==> src/rtl/intr_pkg.sv <==
// Shared types and constants for the interrupt controller.
// Build option: define INTR_CTRL_RR_EN for round-robin arbitration.
package intr_pkg;

    typedef enum logic [1:0] {IDLE, ARB, SERVE} intr_state_t;

    localparam int unsigned INTR_MAX_SRC     = 16;
    localparam int unsigned INTR_SRC_UART_RX = 0;
    localparam int unsigned INTR_SRC_TIMER   = 1;

    // Width of an index into n sources, never narrower than one bit.
    function automatic int unsigned intr_id_width(input int unsigned n);
        return (n > 1) ? $clog2(n) : 1;
    endfunction

endpackage

==> src/rtl/intr_ctrl_if.sv <==
// Peripheral/CPU-side signal bundle of the interrupt controller.
// master: the CPU/peripheral side; slave: the controller.
// Build option: INTR_CTRL_RR_EN does not change this interface.
interface intr_ctrl_if
    import intr_pkg::*;
#(
    parameter int unsigned NUM_SRC = 4,
    parameter int unsigned ID_W    = intr_id_width(NUM_SRC)
);

    logic [NUM_SRC-1:0] src_pulse;
    logic               mask_we;
    logic [NUM_SRC-1:0] mask_wdata;
    logic               intr_en;
    logic               ack;
    logic               irq;
    logic [ID_W-1:0]    irq_id;
    logic [NUM_SRC-1:0] pending;
    logic [NUM_SRC-1:0] overflow;

    modport master (
        output src_pulse, mask_we, mask_wdata, intr_en, ack,
        input  irq, irq_id, pending, overflow
    );

    modport slave (
        input  src_pulse, mask_we, mask_wdata, intr_en, ack,
        output irq, irq_id, pending, overflow
    );

endinterface

==> src/rtl/intr_arbiter.sv <==
// Combinational winner selection over the eligible source vector.
// Build option: INTR_CTRL_RR_EN selects round-robin starting after ptr;
// otherwise the lowest eligible index wins and there is no ptr input.
module intr_arbiter
    import intr_pkg::*;
#(
    parameter int unsigned NUM_SRC = 4,
    parameter int unsigned ID_W    = intr_id_width(NUM_SRC)
) (
    input  logic [NUM_SRC-1:0] eligible,
`ifdef INTR_CTRL_RR_EN
    input  logic [ID_W-1:0]    ptr,
`endif
    output logic [ID_W-1:0]    grant_id,
    output logic               grant_valid
);

`ifdef INTR_CTRL_RR_EN
    // Scan from ptr+1 with wrap; first eligible source found wins.
    always_comb begin
        int unsigned     idx;
        logic [ID_W-1:0] idx_l;
        grant_id    = '0;
        grant_valid = 1'b0;
        idx         = 0;
        idx_l       = '0;
        for (int unsigned k = 0; k < NUM_SRC; k++) begin
            idx   = (32'(ptr) + 32'd1 + k) % NUM_SRC;
            idx_l = ID_W'(idx);
            if (!grant_valid && eligible[idx_l]) begin
                grant_valid = 1'b1;
                grant_id    = idx_l;
            end
        end
    end
`else
    // Fixed priority: lowest eligible index wins.
    always_comb begin
        grant_id    = '0;
        grant_valid = 1'b0;
        for (int unsigned k = 0; k < NUM_SRC; k++) begin
            if (!grant_valid && eligible[k]) begin
                grant_valid = 1'b1;
                grant_id    = ID_W'(k);
            end
        end
    end
`endif

endmodule

==> src/rtl/intr_ctrl.sv <==
// Interrupt controller: latches event pulses into pending bits, masks them,
// arbitrates one winner and holds irq/irq_id until the CPU acknowledges.
// Build option: define INTR_CTRL_RR_EN for round-robin arbitration with a
// last-served pointer; undefined gives fixed lowest-index priority.
module intr_ctrl
    import intr_pkg::*;
#(
    parameter int unsigned NUM_SRC = 4,
    parameter int unsigned ID_W    = intr_id_width(NUM_SRC)
) (
    input  logic        clk,
    input  logic        reset,
    intr_ctrl_if.slave  bus
);

    intr_state_t        state_q, state_d;
    logic [NUM_SRC-1:0] pending_q, pending_d;
    logic [NUM_SRC-1:0] overflow_q, overflow_d;
    logic [NUM_SRC-1:0] mask_q;
    logic [ID_W-1:0]    irq_id_q, irq_id_d;
    logic               irq_q;
    logic               ack_take;

    logic [NUM_SRC-1:0] eligible;
    logic [ID_W-1:0]    grant_id;
    logic               grant_valid;

    assign eligible = pending_q & mask_q;

`ifdef INTR_CTRL_RR_EN
    logic [ID_W-1:0] ptr_q, ptr_d;

    intr_arbiter #(
        .NUM_SRC (NUM_SRC),
        .ID_W    (ID_W)
    ) u_arbiter (
        .eligible    (eligible),
        .ptr         (ptr_q),
        .grant_id    (grant_id),
        .grant_valid (grant_valid)
    );

    // Last-served pointer advances only when a service completes.
    always_comb begin
        ptr_d = ptr_q;
        if (ack_take) begin
            ptr_d = irq_id_q;
        end
    end

    // Pointer register; reset value makes the first search start at source 0.
    always_ff @(posedge clk) begin
        if (!reset) begin
            ptr_q <= ID_W'(NUM_SRC - 1);
        end else begin
            ptr_q <= ptr_d;
        end
    end
`else
    intr_arbiter #(
        .NUM_SRC (NUM_SRC),
        .ID_W    (ID_W)
    ) u_arbiter (
        .eligible    (eligible),
        .grant_id    (grant_id),
        .grant_valid (grant_valid)
    );
`endif

    // Next-state logic; ARB falls back to IDLE if the winner vanished meanwhile.
    always_comb begin
        state_d  = state_q;
        irq_id_d = irq_id_q;
        ack_take = 1'b0;
        case (state_q)
            IDLE: begin
                if (bus.intr_en && (|eligible)) begin
                    state_d = ARB;
                end
            end
            ARB: begin
                if (bus.intr_en && grant_valid) begin
                    state_d  = SERVE;
                    irq_id_d = grant_id;
                end else begin
                    state_d = IDLE;
                end
            end
            SERVE: begin
                if (bus.ack) begin
                    ack_take = 1'b1;
                    state_d  = IDLE;
                end else if (!bus.intr_en) begin
                    state_d = IDLE;
                end
            end
            default: state_d = IDLE;
        endcase
    end

    // Pending/overflow update; a pulse coinciding with ack keeps the source pending.
    always_comb begin
        pending_d  = pending_q | bus.src_pulse;
        overflow_d = overflow_q | (bus.src_pulse & pending_q);
        if (ack_take) begin
            pending_d[irq_id_q]  = bus.src_pulse[irq_id_q];
            overflow_d[irq_id_q] = 1'b0;
        end
    end

    // State, status and output registers.
    always_ff @(posedge clk) begin
        if (!reset) begin
            state_q    <= IDLE;
            pending_q  <= '0;
            overflow_q <= '0;
            mask_q     <= '0;
            irq_id_q   <= '0;
            irq_q      <= 1'b0;
        end else begin
            state_q    <= state_d;
            pending_q  <= pending_d;
            overflow_q <= overflow_d;
            irq_id_q   <= irq_id_d;
            irq_q      <= (state_d == SERVE);
            if (bus.mask_we) begin
                mask_q <= bus.mask_wdata;
            end
        end
    end

    assign bus.irq      = irq_q;
    assign bus.irq_id   = irq_id_q;
    assign bus.pending  = pending_q;
    assign bus.overflow = overflow_q;

endmodule

==> src/flat_wrapper.sv <==
// flat-port wrapper written by rule: the top's interface ports become plain ports
module intr_ctrl_flat import intr_pkg::*;
#(
    parameter int unsigned NUM_SRC = 4,
    parameter int unsigned ID_W    = intr_id_width(NUM_SRC)
)
  (clk, reset, bus_src_pulse, bus_mask_we, bus_mask_wdata, bus_intr_en, bus_ack, bus_irq, bus_irq_id, bus_pending, bus_overflow);
  intr_ctrl_if #(.NUM_SRC(NUM_SRC), .ID_W(ID_W)) bus_i ();
  input  logic clk;
  input  logic reset;
  input wire logic [$bits(bus_i.src_pulse)-1:0] bus_src_pulse;
  input wire logic [$bits(bus_i.mask_we)-1:0] bus_mask_we;
  input wire logic [$bits(bus_i.mask_wdata)-1:0] bus_mask_wdata;
  input wire logic [$bits(bus_i.intr_en)-1:0] bus_intr_en;
  input wire logic [$bits(bus_i.ack)-1:0] bus_ack;
  output wire logic [$bits(bus_i.irq)-1:0] bus_irq;
  output wire logic [$bits(bus_i.irq_id)-1:0] bus_irq_id;
  output wire logic [$bits(bus_i.pending)-1:0] bus_pending;
  output wire logic [$bits(bus_i.overflow)-1:0] bus_overflow;
  assign bus_i.src_pulse = bus_src_pulse;
  assign bus_i.mask_we = bus_mask_we;
  assign bus_i.mask_wdata = bus_mask_wdata;
  assign bus_i.intr_en = bus_intr_en;
  assign bus_i.ack = bus_ack;
  assign bus_irq = bus_i.irq;
  assign bus_irq_id = bus_i.irq_id;
  assign bus_pending = bus_i.pending;
  assign bus_overflow = bus_i.overflow;
  intr_ctrl #(.NUM_SRC(NUM_SRC), .ID_W(ID_W)) u_core (.clk(clk), .reset(reset), .bus(bus_i));
endmodule
==> config.mk <==
export PLATFORM = asap7
export DESIGN_NAME = intr_ctrl_flat
export DESIGN_NICKNAME = d
export VERILOG_FILES = /design/src/rtl/intr_pkg.sv /design/src/rtl/intr_ctrl_if.sv /design/src/rtl/intr_arbiter.sv /design/src/rtl/intr_ctrl.sv /design/src/flat_wrapper.sv
export SDC_FILE = /design/constraint.sdc
export NUM_CORES = 1
export LEC_CHECK = 0
export ABC_CLOCK_PERIOD_IN_PS = 280
export CAP_MARGIN = 30
export CORE_MARGIN = 0.75
export CORE_UTILIZATION = 40
export CORNER = WC
export DETAILED_ROUTE_END_ITERATION = 8
export DONT_BUFFER_PORTS = 1
export GPL_ROUTABILITY_DRIVEN = 1
export SETUP_SLACK_MARGIN = 15.0
export SLEW_MARGIN = 5
export SYNTH_ARGS = -nofsm -noshare
export SYNTH_HDL_FRONTEND = slang
export SYNTH_SLANG_ARGS = --single-unit
==> constraint.sdc <==
# times in ps, capacitances in fF
create_clock -name clk -period 280 [get_ports clk]
set_input_delay 28 -clock clk [delete_from_list [all_inputs] [get_ports clk]]
set_output_delay 28 -clock clk [all_outputs]
set_load 0.5 [all_outputs]
==> flow_results.org, run 1 <==
** Clock tree
- TritonCTS clock tree :: built
- Clock edge transition at the registers on the reported setup and hold paths :: 43 ps
- The clock reaches the later pin of the worst-skew pair after 65 ps.
- The clock net in this run drives a total of 16 sinks.
- Number of buffers created by CTS :: 3
- Clock tree synthesis selected as its root buffer the cell BUFx2.
- In this run the number of H-tree levels came out at 1.
- Buffer levels on the longest clock path :: 2
- Once the clock tree was built, the resizer swapped 0 gates to a different size.

** Detailed routing
- Using the TritonRoute via totals, the vias-per-cell ratio works out to 5.431.
- The detail route stage leaves a number of antenna-violating nets equal to 0.
- Via count of the routed design :: 782
- Detailed-route wire length per cell :: 1.285 um
- Summed over all layers, the routed wires come to 185 um.
- For this run, design rule violations remaining after detail routing come to 0.
- Count of TritonRoute iterations in the first routing pass :: 2
- In this run, the number of DRC markers left after iteration 0 of detailed routing was 24.

** Worst hold path
- In this run the worst hold path is classified as input port to flop.

** Timing
- Unrepaired setup endpoints after global routing :: yes
- Max frequency :: 3746 MHz
- For the final routed database, the setup TNS stands at 0 ps.
- Final Critical Period :: 267.0 ps
- Setup violations remaining at the end of the flow were counted as 0.
- Worst Clk Skew :: 6.113 ps
- Hold is met by 7.432 ps.
- The number of failing hold endpoints at the final stage is 0.
- Measured against its own limit, the worst slew margin works out to 70.17%.
- Max-slew violation count :: 0
- Final clock period utilization by the worst path :: 95.35%
- For the pin with the worst max-slew slack, the measured transition is 95.46 ps.

** Placed design
- Detailed placement ended at an HPWL of 141.8 um.
- At the end of routability-driven placement, the weighted congestion stood at 0.4764.
- The count of buffers added on input and output ports is 0.

** Floorplan
- I/O pin cnt :: 24
- Die area :: 44.56 um2
- From bottom edge to top edge, the die measures 6.675 um.
- The core region is 24.93 um2.
- For this configuration, the core starts out at a cell density of 42.98%.
- Horizontal die dimension :: 6.675 um
- The floorplan has 18 rows.

** Synth
- The number of nets handed over by synthesis was 99.
- Share of Yosys cell area claimed by the top area cell type :: 43.54%
- Summed over all instances, the cell type with the most area after synthesis is DFFHQNx1.
- Synthesis produced 86 cells.
- Post-synthesis register bit count :: 16
- Averaged over all synthesized cells, the footprint is 0.1246 um2.
- Yosys attributes the largest share of cell area to DFFHQNx1 44%, AO21x1 6.5%, INVx1 5.7%.
- The cell area that synthesis handed to floorplanning was 10.72 um2.
- The synthesized netlist contains 23 unique library cells.
- Warning count from the yosys run :: 1
- Post-synthesis sequential area ratio :: 43.54%

** Global route
- Total gr overflow :: 0
- First-pass GRT wire length :: 298 um
- Entering global routing, the biggest net connects 17 pins.
- The via count of the first global-routing pass came to 754.
- Global routing used 5.591% of the available tracks.

** Power and ir drop
- Worst IR drop on VDD :: 2567 uV
- Power spread over the standard cell area amounts to 7868 nW/um2.
- In this run the static leakage power is 0.1487 uW.

** Setup path
- In this run the worst path has a maximum fanout of 5.
- Critical path's largest stage delay :: 98 ps
- The worst setup path is launched from a flop.
- The critical path goes through OA22x2 > NAND2x2 > AND4x2 > AO21x2.
- The critical path is of the flop to flop type.
- Endpoint type of the worst setup path :: flop
- Worst endpoint data arrival time :: 314 ps
- STA puts the critical path data required time at 327 ps.
- The slowest stage of the critical path belongs to the cell DFFHQNx1.

** Finish
- Layout Nets :: 122
- In the final layout, flip-flops and latches occupy 4.666 um2.
- Post-synthesis to final-layout area growth :: 24.63%
- Total inserted antenna cells :: 0
- Share of layout cells above drive strength 1 :: 47.22%
- Area taken by multi-input logic gates :: 4.753 um2
- Counting the fill cells in the layout gives 125.

** Status
- Run status :: finished, final reports clean

** Flow run
- Max-cap violations in this run came to 0.
-- where the power goes --
part           leakage, uW  switching, uW  internal, uW
Combinational       0.0996           7.25          9.53
Sequential          0.0444           1.73          56.0
Clock              0.00471           16.8          13.6
-- path summary, 6_finish.rpt --
| path | start | endpoint | slack (ps) | cells past startpoint |
|---|---|---|---|---|
| max reg2reg | u_core.mask_q[2]$_SDFFE_PN0P_ | u_core.bus.irq_id[0]$_SDFFE_PN0P_ | 13 | 4 |
| max | u_core.mask_q[2]$_SDFFE_PN0P_ | u_core.bus.irq_id[0]$_SDFFE_PN0P_ | 13 | 4 |
| min reg2reg | u_core.bus.overflow[0]$_SDFF_PN0_ | u_core.bus.overflow[0]$_SDFF_PN0_ | 116 | 3 |
| min | bus_mask_wdata[2] | u_core.mask_q[2]$_SDFFE_PN0P_ | 7 | 2 |
-- cells by family (layout without fill, tap and decap cells) --
logic type	after synthesis	in the layout	synth area share (%)
simple gates	25	25	22.45
flops	16	16	43.54
compound gates	22	22	21.77
buf+inv	23	45	12.24
-- synthesized netlist by cell type --
library cell / number
OA21x2: 3
AO21x1: 8
DFFHQNx1: 16
AND4x2: 2
OA22x2: 2
AND5x1: 1
AND3x1: 5
OR3x1: 1
INVx3: 1
OA211x2: 5
OR2x2: 1
BUFx6f: 1
AOI21x1: 2
NAND2x1: 7
INVx1: 14
INVx2: 2
NAND2x2: 1
AND4x1: 1
AO21x2: 1
OR5x1: 2
AND2x2: 4
BUFx2: 5
AO32x1: 1
-- critical path, delay by kind of cell, from the launching register on --
kind,cells,cell delay (ps)
simple gates,2,77
compound gates,2,75
flops,1,98
-- repair_timing --
item / CTS / global route
setup endpoints to repair: 3 / 7
setup buffers: 2 / 0
hold buffers: 13 / 2
hold endpoints to repair: 16 / 2
pin swaps: 3 / 4
-- per-stage QoR --
step           setup slack (ps)  total power, uW  utilization (%)  instance area, um2  instances
2_1_floorplan            -5.671            71.86                -               10.73         86
3_3_place_gp              12.99            72.55            47.25               11.78        123
3_5_place_dp              7.246            72.66            47.25               11.78        123
4_1_cts                   11.39            105.2            52.98               13.21        142
5_1_grt                   4.704            108.9            53.57               13.36        144
6_report                  13.03            105.1            53.57               13.36        144
-- cells in the final DEF (no fill, tap or decap), types with 2 or more instances in the layout --
| cell | n |
|---|---|
| AND2x2 | 4 |
| AND3x1 | 4 |
| AND4x2 | 2 |
| AO21x1 | 8 |
| AOI21x1 | 2 |
| BUFx2 | 27 |
| DFFHQNx1 | 16 |
| INVx1 | 14 |
| INVx2 | 2 |
| NAND2x1 | 7 |
| OA211x2 | 5 |
| OA21x2 | 3 |
| OA22x2 | 2 |
| OR5x1 | 2 |
-- flip-flops by register name, summed over array words and instances (netlist names) --
signal / cells
u_core.bus.overflow: 4
u_core.bus.pending: 4
u_core.mask_q: 4
u_core.bus.irq_id: 2
u_core.state_q: 2
-- metal layers --
layer / routed length [um] / GRT usage (%) / up-vias
M1: - / - / 330
M2: 74 / 11.68 / 400
M3: 80 / 10.48 / 36
M4: 15 / 1.859 / 16
M5: 15 / 3.651 / 0
M6: 0 / 0 / 0
M7: 0 / 0 / -
-- area by class of cell --
type | count | area share, %
repair buffers | 24 | 13.10
flip-flops and latches | 16 | 34.93
inverters | 17 | 6.004
clock buffers | 4 | 2.511
multi-input cells | 47 | 35.59
well taps | 36 | 7.860
Note: power is estimated with default switching activity, not from simulation.
==> run 2: changes to the inputs <==
--- a/config.mk
+++ b/config.mk
@@ -7,13 +7,15 @@
 export LEC_CHECK = 0
 export ABC_CLOCK_PERIOD_IN_PS = 280
 export CAP_MARGIN = 30
+export CELL_PAD_IN_SITES_DETAIL_PLACEMENT = 1
+export CELL_PAD_IN_SITES_GLOBAL_PLACEMENT = 1
 export CORE_MARGIN = 0.75
-export CORE_UTILIZATION = 40
+export CORE_UTILIZATION = 41
 export CORNER = WC
 export DETAILED_ROUTE_END_ITERATION = 8
 export DONT_BUFFER_PORTS = 1
 export GPL_ROUTABILITY_DRIVEN = 1
-export SETUP_SLACK_MARGIN = 15.0
+export PLACE_DENSITY_LB_ADDON = 0.1
 export SLEW_MARGIN = 5
 export SYNTH_ARGS = -nofsm -noshare
 export SYNTH_HDL_FRONTEND = slang
==> flow_results.org, run 2 (synthesis gave the netlist of run 1 again) <==
** Finish
- 0 antenna diodes ended up in the layout.
- Of the cells placed in the final design, the portion with a size suffix greater than 1 is 46.23%.
- Post-synthesis to final-layout area growth :: 22.86%
- Once layout is done, the placed cells without fillers occupy 13.17 um2.
- Commonest non-fill, non-tap cell in the layout :: BUFx2
- The final layout contains 121 nets.
- Top library cells by usage in the layout, fill and taps aside :: 26 x BUFx2, 16 x DFFHQNx1, 14 x INVx1, 8 x AO21x1, 7 x NAND2x1

** Timing
- The count of final max-slew check failures was 0.
- Final clock period utilization by the worst path :: 97.18%
- Adding up every negative setup slack in the final design gives 0 ps.
- Worst Clk Skew :: 4.963 ps
- In the post-route analysis, the smallest setup slack over all paths is 7.899 ps.
- Final Critical Period :: 272.1 ps
- Static timing analysis puts the maximum clock frequency at 3675 MHz.
- Setup violations remaining at the end of the flow were counted as 0.
- Unrepaired setup endpoints after global routing :: yes
- The number of failing hold endpoints at the final stage is 0.
- In this run the tightest slew margin relative to its limit is 70.33%.
- Transition time at the pin with the least slew margin :: 94.95 ps

** Floorplan
- The floorplan step set the die width to 6.612 um.
- During I/O placement, the number of pins put on the boundary was 24.
- Row generation in the floorplan step produced 18 rows.
- The core region is 24.67 um2.
- Chip Height :: 6.612 um
- The floorplan step defined a die boundary enclosing 43.72 um2.
- For this configuration, the core starts out at a cell density of 43.44%.

** Global route
- Global routing finished with a remaining overflow of 0.
- Global-route track usage on M4 :: 3.854%
- Entering global routing, the biggest net connects 17 pins.
- In the global route stage, M3 resource usage came out at 11.63%.
- M2 GRT Util :: 12.39%
- Global routing used 6.247% of the available tracks across all layers.
- Busiest layer in global routing :: M2
- Via count of the first global-routing pass :: 800
- The first global-routing pass estimated 326 um of wire.

** Placed design
- Instance area after placement :: 11.85 um2
- Post-DP HPWL :: 149.1 um
- Before CTS, the worst setup slack after placement is 8.318 ps.
- Weighted congestion at the end of routability-driven global placement :: 0.4903
- IO Port Bufs :: 0

** Detailed routing
- Final WL :: 206 um
- For this run, the detailed router's first-pass iteration total came to 2.
- Via density per instance :: 5.415
- M4 routed wirelength :: 24 um
- Remaining design rule violation count :: 0
- Remaining antenna violation count :: 0
- After detailed routing, the wire length on M2 is 85 um.
- The routed design uses 87 um of M3 wire.
- For this block, the initial DRC count from the detailed router was 32.
- Via count of the routed design :: 769
- Dividing the detail-routed wire length by the instance count gives 1.451 um.

** Setup path
- Worst-case register-to-register setup slack :: 8 ps
- Required time of the critical path :: 327 ps
- Data arrives at the worst endpoint at 319 ps.
- Endpoint type of the worst setup path :: flop
- By startpoint and endpoint, the worst setup path is classified as flop to flop.
- Kind of start point of the critical path :: flop
- CP max FO :: 5

** Worst hold path
- The path class of the tightest hold or removal check is input port to flop.

** Clock tree
- CTS placed an instance of BUFx2 at the clock tree root.
- Number of buffers created by CTS :: 3
- TritonCTS clock tree :: built
- Clock Latency Late Sink :: 64 ps
- Buffer levels on the longest clock path :: 2
- Clock-pin slew was measured on the worst setup and hold paths at 43 ps.
- # resized after CTS :: 0
- For this design, the sink count on the clock tree is 16.
- CTS built an H-tree with a depth of 1.

** Power and ir drop
- Power spread over the standard cell area amounts to 7526 nW/um2.
- The analysis attributes to cell leakage a power of 0.1457 uW.
- Worst IR drop on VDD :: 2698 uV
- The completed layout was analyzed and its total power is 99.08 uW.

** Flow run
- Across the run, the number of max-cap violations was 0.

** Status
- Run status :: finished, final reports clean
## run 2: changes by cell type in the layout (fill, tap and decap cells not counted), sizes merged
cell	previous run	this run
BUF	28	26
## run 2: repair_timing
action | CTS | global route
endpoints found under the hold margin | 16 | 1
endpoints found under the setup margin | 0 | 2
setup buffers | 0 | 1
hold buffers | 14 | 1
## run 2: through the flow
step	hold slack (ps)	instances	util (%)
2_1_floorplan	42.51	86	-
3_3_place_gp	32.35	124	48.05
3_5_place_dp	32.71	124	48.05
4_1_cts	6.037	141	53.07
5_1_grt	1.422	142	53.37
6_report	7.542	142	53.37
## run 2: layer usage
layer  share of wire (%)  vias up
M7                     0        -
M6                     0        0
M5                   4.4        0
M4                    12       12
M3                    42       37
M2                    41      393
M1                     -      327
## run 2: worst paths after layout
path / startpoint / endpoint / cells after the start
max: u_core.mask_q[2]$_SDFFE_PN0P_ / u_core.bus.irq_id[0]$_SDFFE_PN0P_ / 4
min: bus_mask_wdata[0] / u_core.mask_q[0]$_SDFFE_PN0P_ / 2
max reg2reg: u_core.mask_q[2]$_SDFFE_PN0P_ / u_core.bus.irq_id[0]$_SDFFE_PN0P_ / 4
min reg2reg: u_core.bus.overflow[0]$_SDFF_PN0_ / u_core.bus.overflow[0]$_SDFF_PN0_ / 3
## run 2: worst max-delay path: stages, from the launching register on
cell      delay [ps]
DFFHQNx1          98
OA22x2            50
NAND2x2           28
AND4x2            54
AO21x2            25
## run 2: cell type report
type / instances / area, um2
clock buffers: 3 / 0.2187
fillers: 184 / 11.50
multi-input cells: 47 / 4.753
flip-flops and latches: 16 / 4.666
well taps: 36 / 1.050
inverters: 17 / 0.8019
repair buffers: 23 / 1.677
## run 2: power breakdown
part	switching, uW	total (uW)	internal (uW)
Clock	16.0	24.7	8.65
Sequential	1.75	57.8	56.0
Combinational	7.25	16.6	9.26
Total	25.0	99.1	73.9
==> run 3: changes to the inputs <==
--- a/config.mk
+++ b/config.mk
@@ -5,12 +5,11 @@
 export SDC_FILE = /design/constraint.sdc
 export NUM_CORES = 1
 export LEC_CHECK = 0
-export ABC_CLOCK_PERIOD_IN_PS = 280
 export CAP_MARGIN = 30
 export CELL_PAD_IN_SITES_DETAIL_PLACEMENT = 1
 export CELL_PAD_IN_SITES_GLOBAL_PLACEMENT = 1
 export CORE_MARGIN = 0.75
-export CORE_UTILIZATION = 41
+export CORE_UTILIZATION = 24
 export CORNER = WC
 export DETAILED_ROUTE_END_ITERATION = 8
 export DONT_BUFFER_PORTS = 1
==> flow_results.org, run 3 (synthesis gave the netlist of run 1 again) <==
** Detailed routing
- Final WL :: 228 um
- Remaining design rule violation count :: 0
- Count of TritonRoute iterations in the first routing pass :: 2
- Once detail routing completed, the nets flagged for antenna violations numbered 0.
- After detailed routing, the number of vias per cell comes to 5.121.
- After detailed routing, the average wire length per cell comes to 1.452 um.
- Via count of the routed design :: 804
- The first routing iteration left 8 violations.

** Timing
- Headroom to the max-slew limit came out at 69.65%.
- Across the routed clock network, the largest skew measured is 4.918 ps.
- Final number of setup-violating endpoints :: 0
- Max-slew violation count :: 0
- Number of failing hold endpoints at the final stage :: 0
- In the finished design, the share of the clock period the worst path needs comes to 97.67%.
- At the pin with the least slew margin, the transition time is 97.13 ps.
- Derived from the worst setup path, the maximum achievable clock frequency is 3656 MHz.
- Setup repair after global routing could not meet its margin everywhere.
- For the finished layout, the period the worst path requires is 273.5 ps.

** Floorplan
- The die is 8.182 um wide.
- Row generation in the floorplan step produced 24 rows.
- In this run the count of I/O pins placed on the die edge is 24.
- In this run the standard cell core region covers 43.04 um2.
- The die is 8.182 um tall.
- The initial utilization of the core area, before any placement, comes to 24.90%.
- Die area :: 66.95 um2

** Worst hold path
- In this run the worst hold path is classified as input port to flop.

** Global route
- Via count of the first global-routing pass :: 838
- Entering global routing, the biggest net connects 17 pins.
- GR Util All Layers :: 4.643%
- The first global-routing pass estimated 383 um of wire.
- For this run the aggregate overflow at the end of global routing stands at 0.

** Finish
- Total inserted antenna cells :: 0
- Final Util :: 31.91%
- Reg area :: 4.666 um2
- Summing all multi-input logic gate instances after layout gives 4.753 um2.
- Counting the fill cells in the layout gives 268.
- The top cell types in the final layout, fill and taps aside, are 29 x BUFx2, 16 x DFFHQNx1, 14 x INVx1, 8 x AO21x1, 7 x NAND2x1.
- Post-synthesis to final-layout area growth :: 28.17%
- The final layout contains 124 nets.
- Commonest non-fill, non-tap cell in the layout :: BUFx2
- Cells with a size suffix above 1 make up 47.71% of the layout.

** Setup path
- The largest single stage delay on the critical path is 98 ps.
- Worst endpoint data arrival time :: 324 ps
- In this run the worst path has a maximum fanout of 5.
- Kind of start point of the critical path :: flop
- Walking the worst path, the cells encountered are OA22x2 > NAND2x2 > AND4x2 > AO21x2.
- Data on the critical path is required at its endpoint by 330 ps.
- STA classifies the critical path endpoint as a flop.
- CP max stage cell :: DFFHQNx1
- Type of the setup path with the least slack :: flop to flop

** Power and ir drop
- Cell leakage power :: 0.1498 uW
- Of the total power, the share spent switching nets is 25.22%.
- Combinational logic burns 17.6% of the power.
- The analysis attributes to net switching a power of 25.23 uW.
- Dividing total power by cell area gives a power density of 7284 nW/um2.
- The share of total power dissipated in sequential elements is 57.8%.
- Tot Pwr :: 100.0 uW
- Cell internal power was estimated by the tool at 74.66 uW.
- In this run, the clock network consumes 24.5% of the power.
- The worst-case IR drop observed on VDD is 1157 uV.

** Flow run
- The tool flagged a number of max-cap violations equal to 0.

** Placed design
- Weighted congestion at the end of routability-driven global placement :: 0.4854
- Detailed placement finished with a half-perimeter wire length of 172.4 um.
- IO Port Bufs :: 0

** Clock tree
- TritonCTS built the clock tree.
- In this run the number of H-tree levels came out at 1.
- For the worst-skew pair, the clock arrives at the later sink with an insertion delay of 64 ps.
- Buffer levels on the longest clock path :: 2
- Clock edge transition at the registers on the reported setup and hold paths :: 43 ps
- Cell at the root of the clock tree :: BUFx2
- Number of buffers created by CTS :: 3
- For this design, the sink count on the clock tree is 16.

** Status
- The flow ran to the end, and the final reports show no timing, DRC or antenna violations.
[run 3: changes by cell type in the layout (fill, tap and decap cells not counted)]
cell / change
BUFx2: +3
[run 3: cell type report]
| cell class | count | share of cell area, % |
|---|---|---|
| multi-input cells | 47 | 34.61 |
| inverters | 17 | 5.839 |
| clock buffers | 3 | 1.592 |
| repair buffers | 26 | 13.80 |
| well taps | 48 | 10.19 |
| flip-flops and latches | 16 | 33.97 |
[run 3: stage by stage]
stage	hold slack, ps	cell area, um2	cells	setup TNS, ps	worst slack [ps]
2_1_floorplan	42.51	10.73	86	-5.836	-5.836
5_1_grt	3.396	13.73	157	-3.085	-3.085
3_3_place_gp	33.51	12.35	138	0	6.867
4_1_cts	6.048	13.59	155	0	5.619
3_5_place_dp	33.48	12.35	138	0	7.714
6_report	9.034	13.73	157	0	6.510
[run 3: path summary, 6_finish.rpt]
kind	to	depth (start not counted)	start	slack [ps]
worst max-delay path	u_core.bus.irq_id[0]$_SDFFE_PN0P_	4	u_core.bus.pending[1]$_SDFF_PN0_	7
worst min-delay path	u_core.mask_q[1]$_SDFFE_PN0P_	2	bus_mask_wdata[1]	9
worst max register to register	u_core.bus.irq_id[0]$_SDFFE_PN0P_	4	u_core.bus.pending[1]$_SDFF_PN0_	7
worst min register to register	u_core.bus.overflow[3]$_SDFF_PN0_	3	u_core.bus.overflow[3]$_SDFF_PN0_	118
[run 3: power groups by stage]
| stage | Combinational, uW | Clock [uW] | Sequential, uW |
|---|---|---|---|
| after floorplan | 11.8 | 0 | 60.1 |
| after global placement | 13.7 | 0 | 60.0 |
| after detailed placement | 13.7 | 0 | 60.0 |
| after CTS | 17.2 | 25.8 | 57.9 |
| after global routing | 18.9 | 27.0 | 58.1 |
| final | 17.7 | 24.5 | 57.8 |
[run 3: timing repair]
action / in CTS / in global routing
gates resized for setup: 0 / 0
hold buffers: 14 / 0
hold endpoints to repair: 16 / 0
endpoints found under the setup margin: 0 / 1
setup buffers: 0 / 2
[run 3: per-layer routing]
layer	global-route usage (%)	routed length, um
M7	0	0
M6	0	0
M5	2.025	9
M4	2.480	19
M3	8.474	102
M2	9.818	96
[run 3: critical path: cells and delay by family, from the launching register on]
kind	cells	cell delay [ps]
flops	1	98
compound gates	2	82
simple gates	2	79
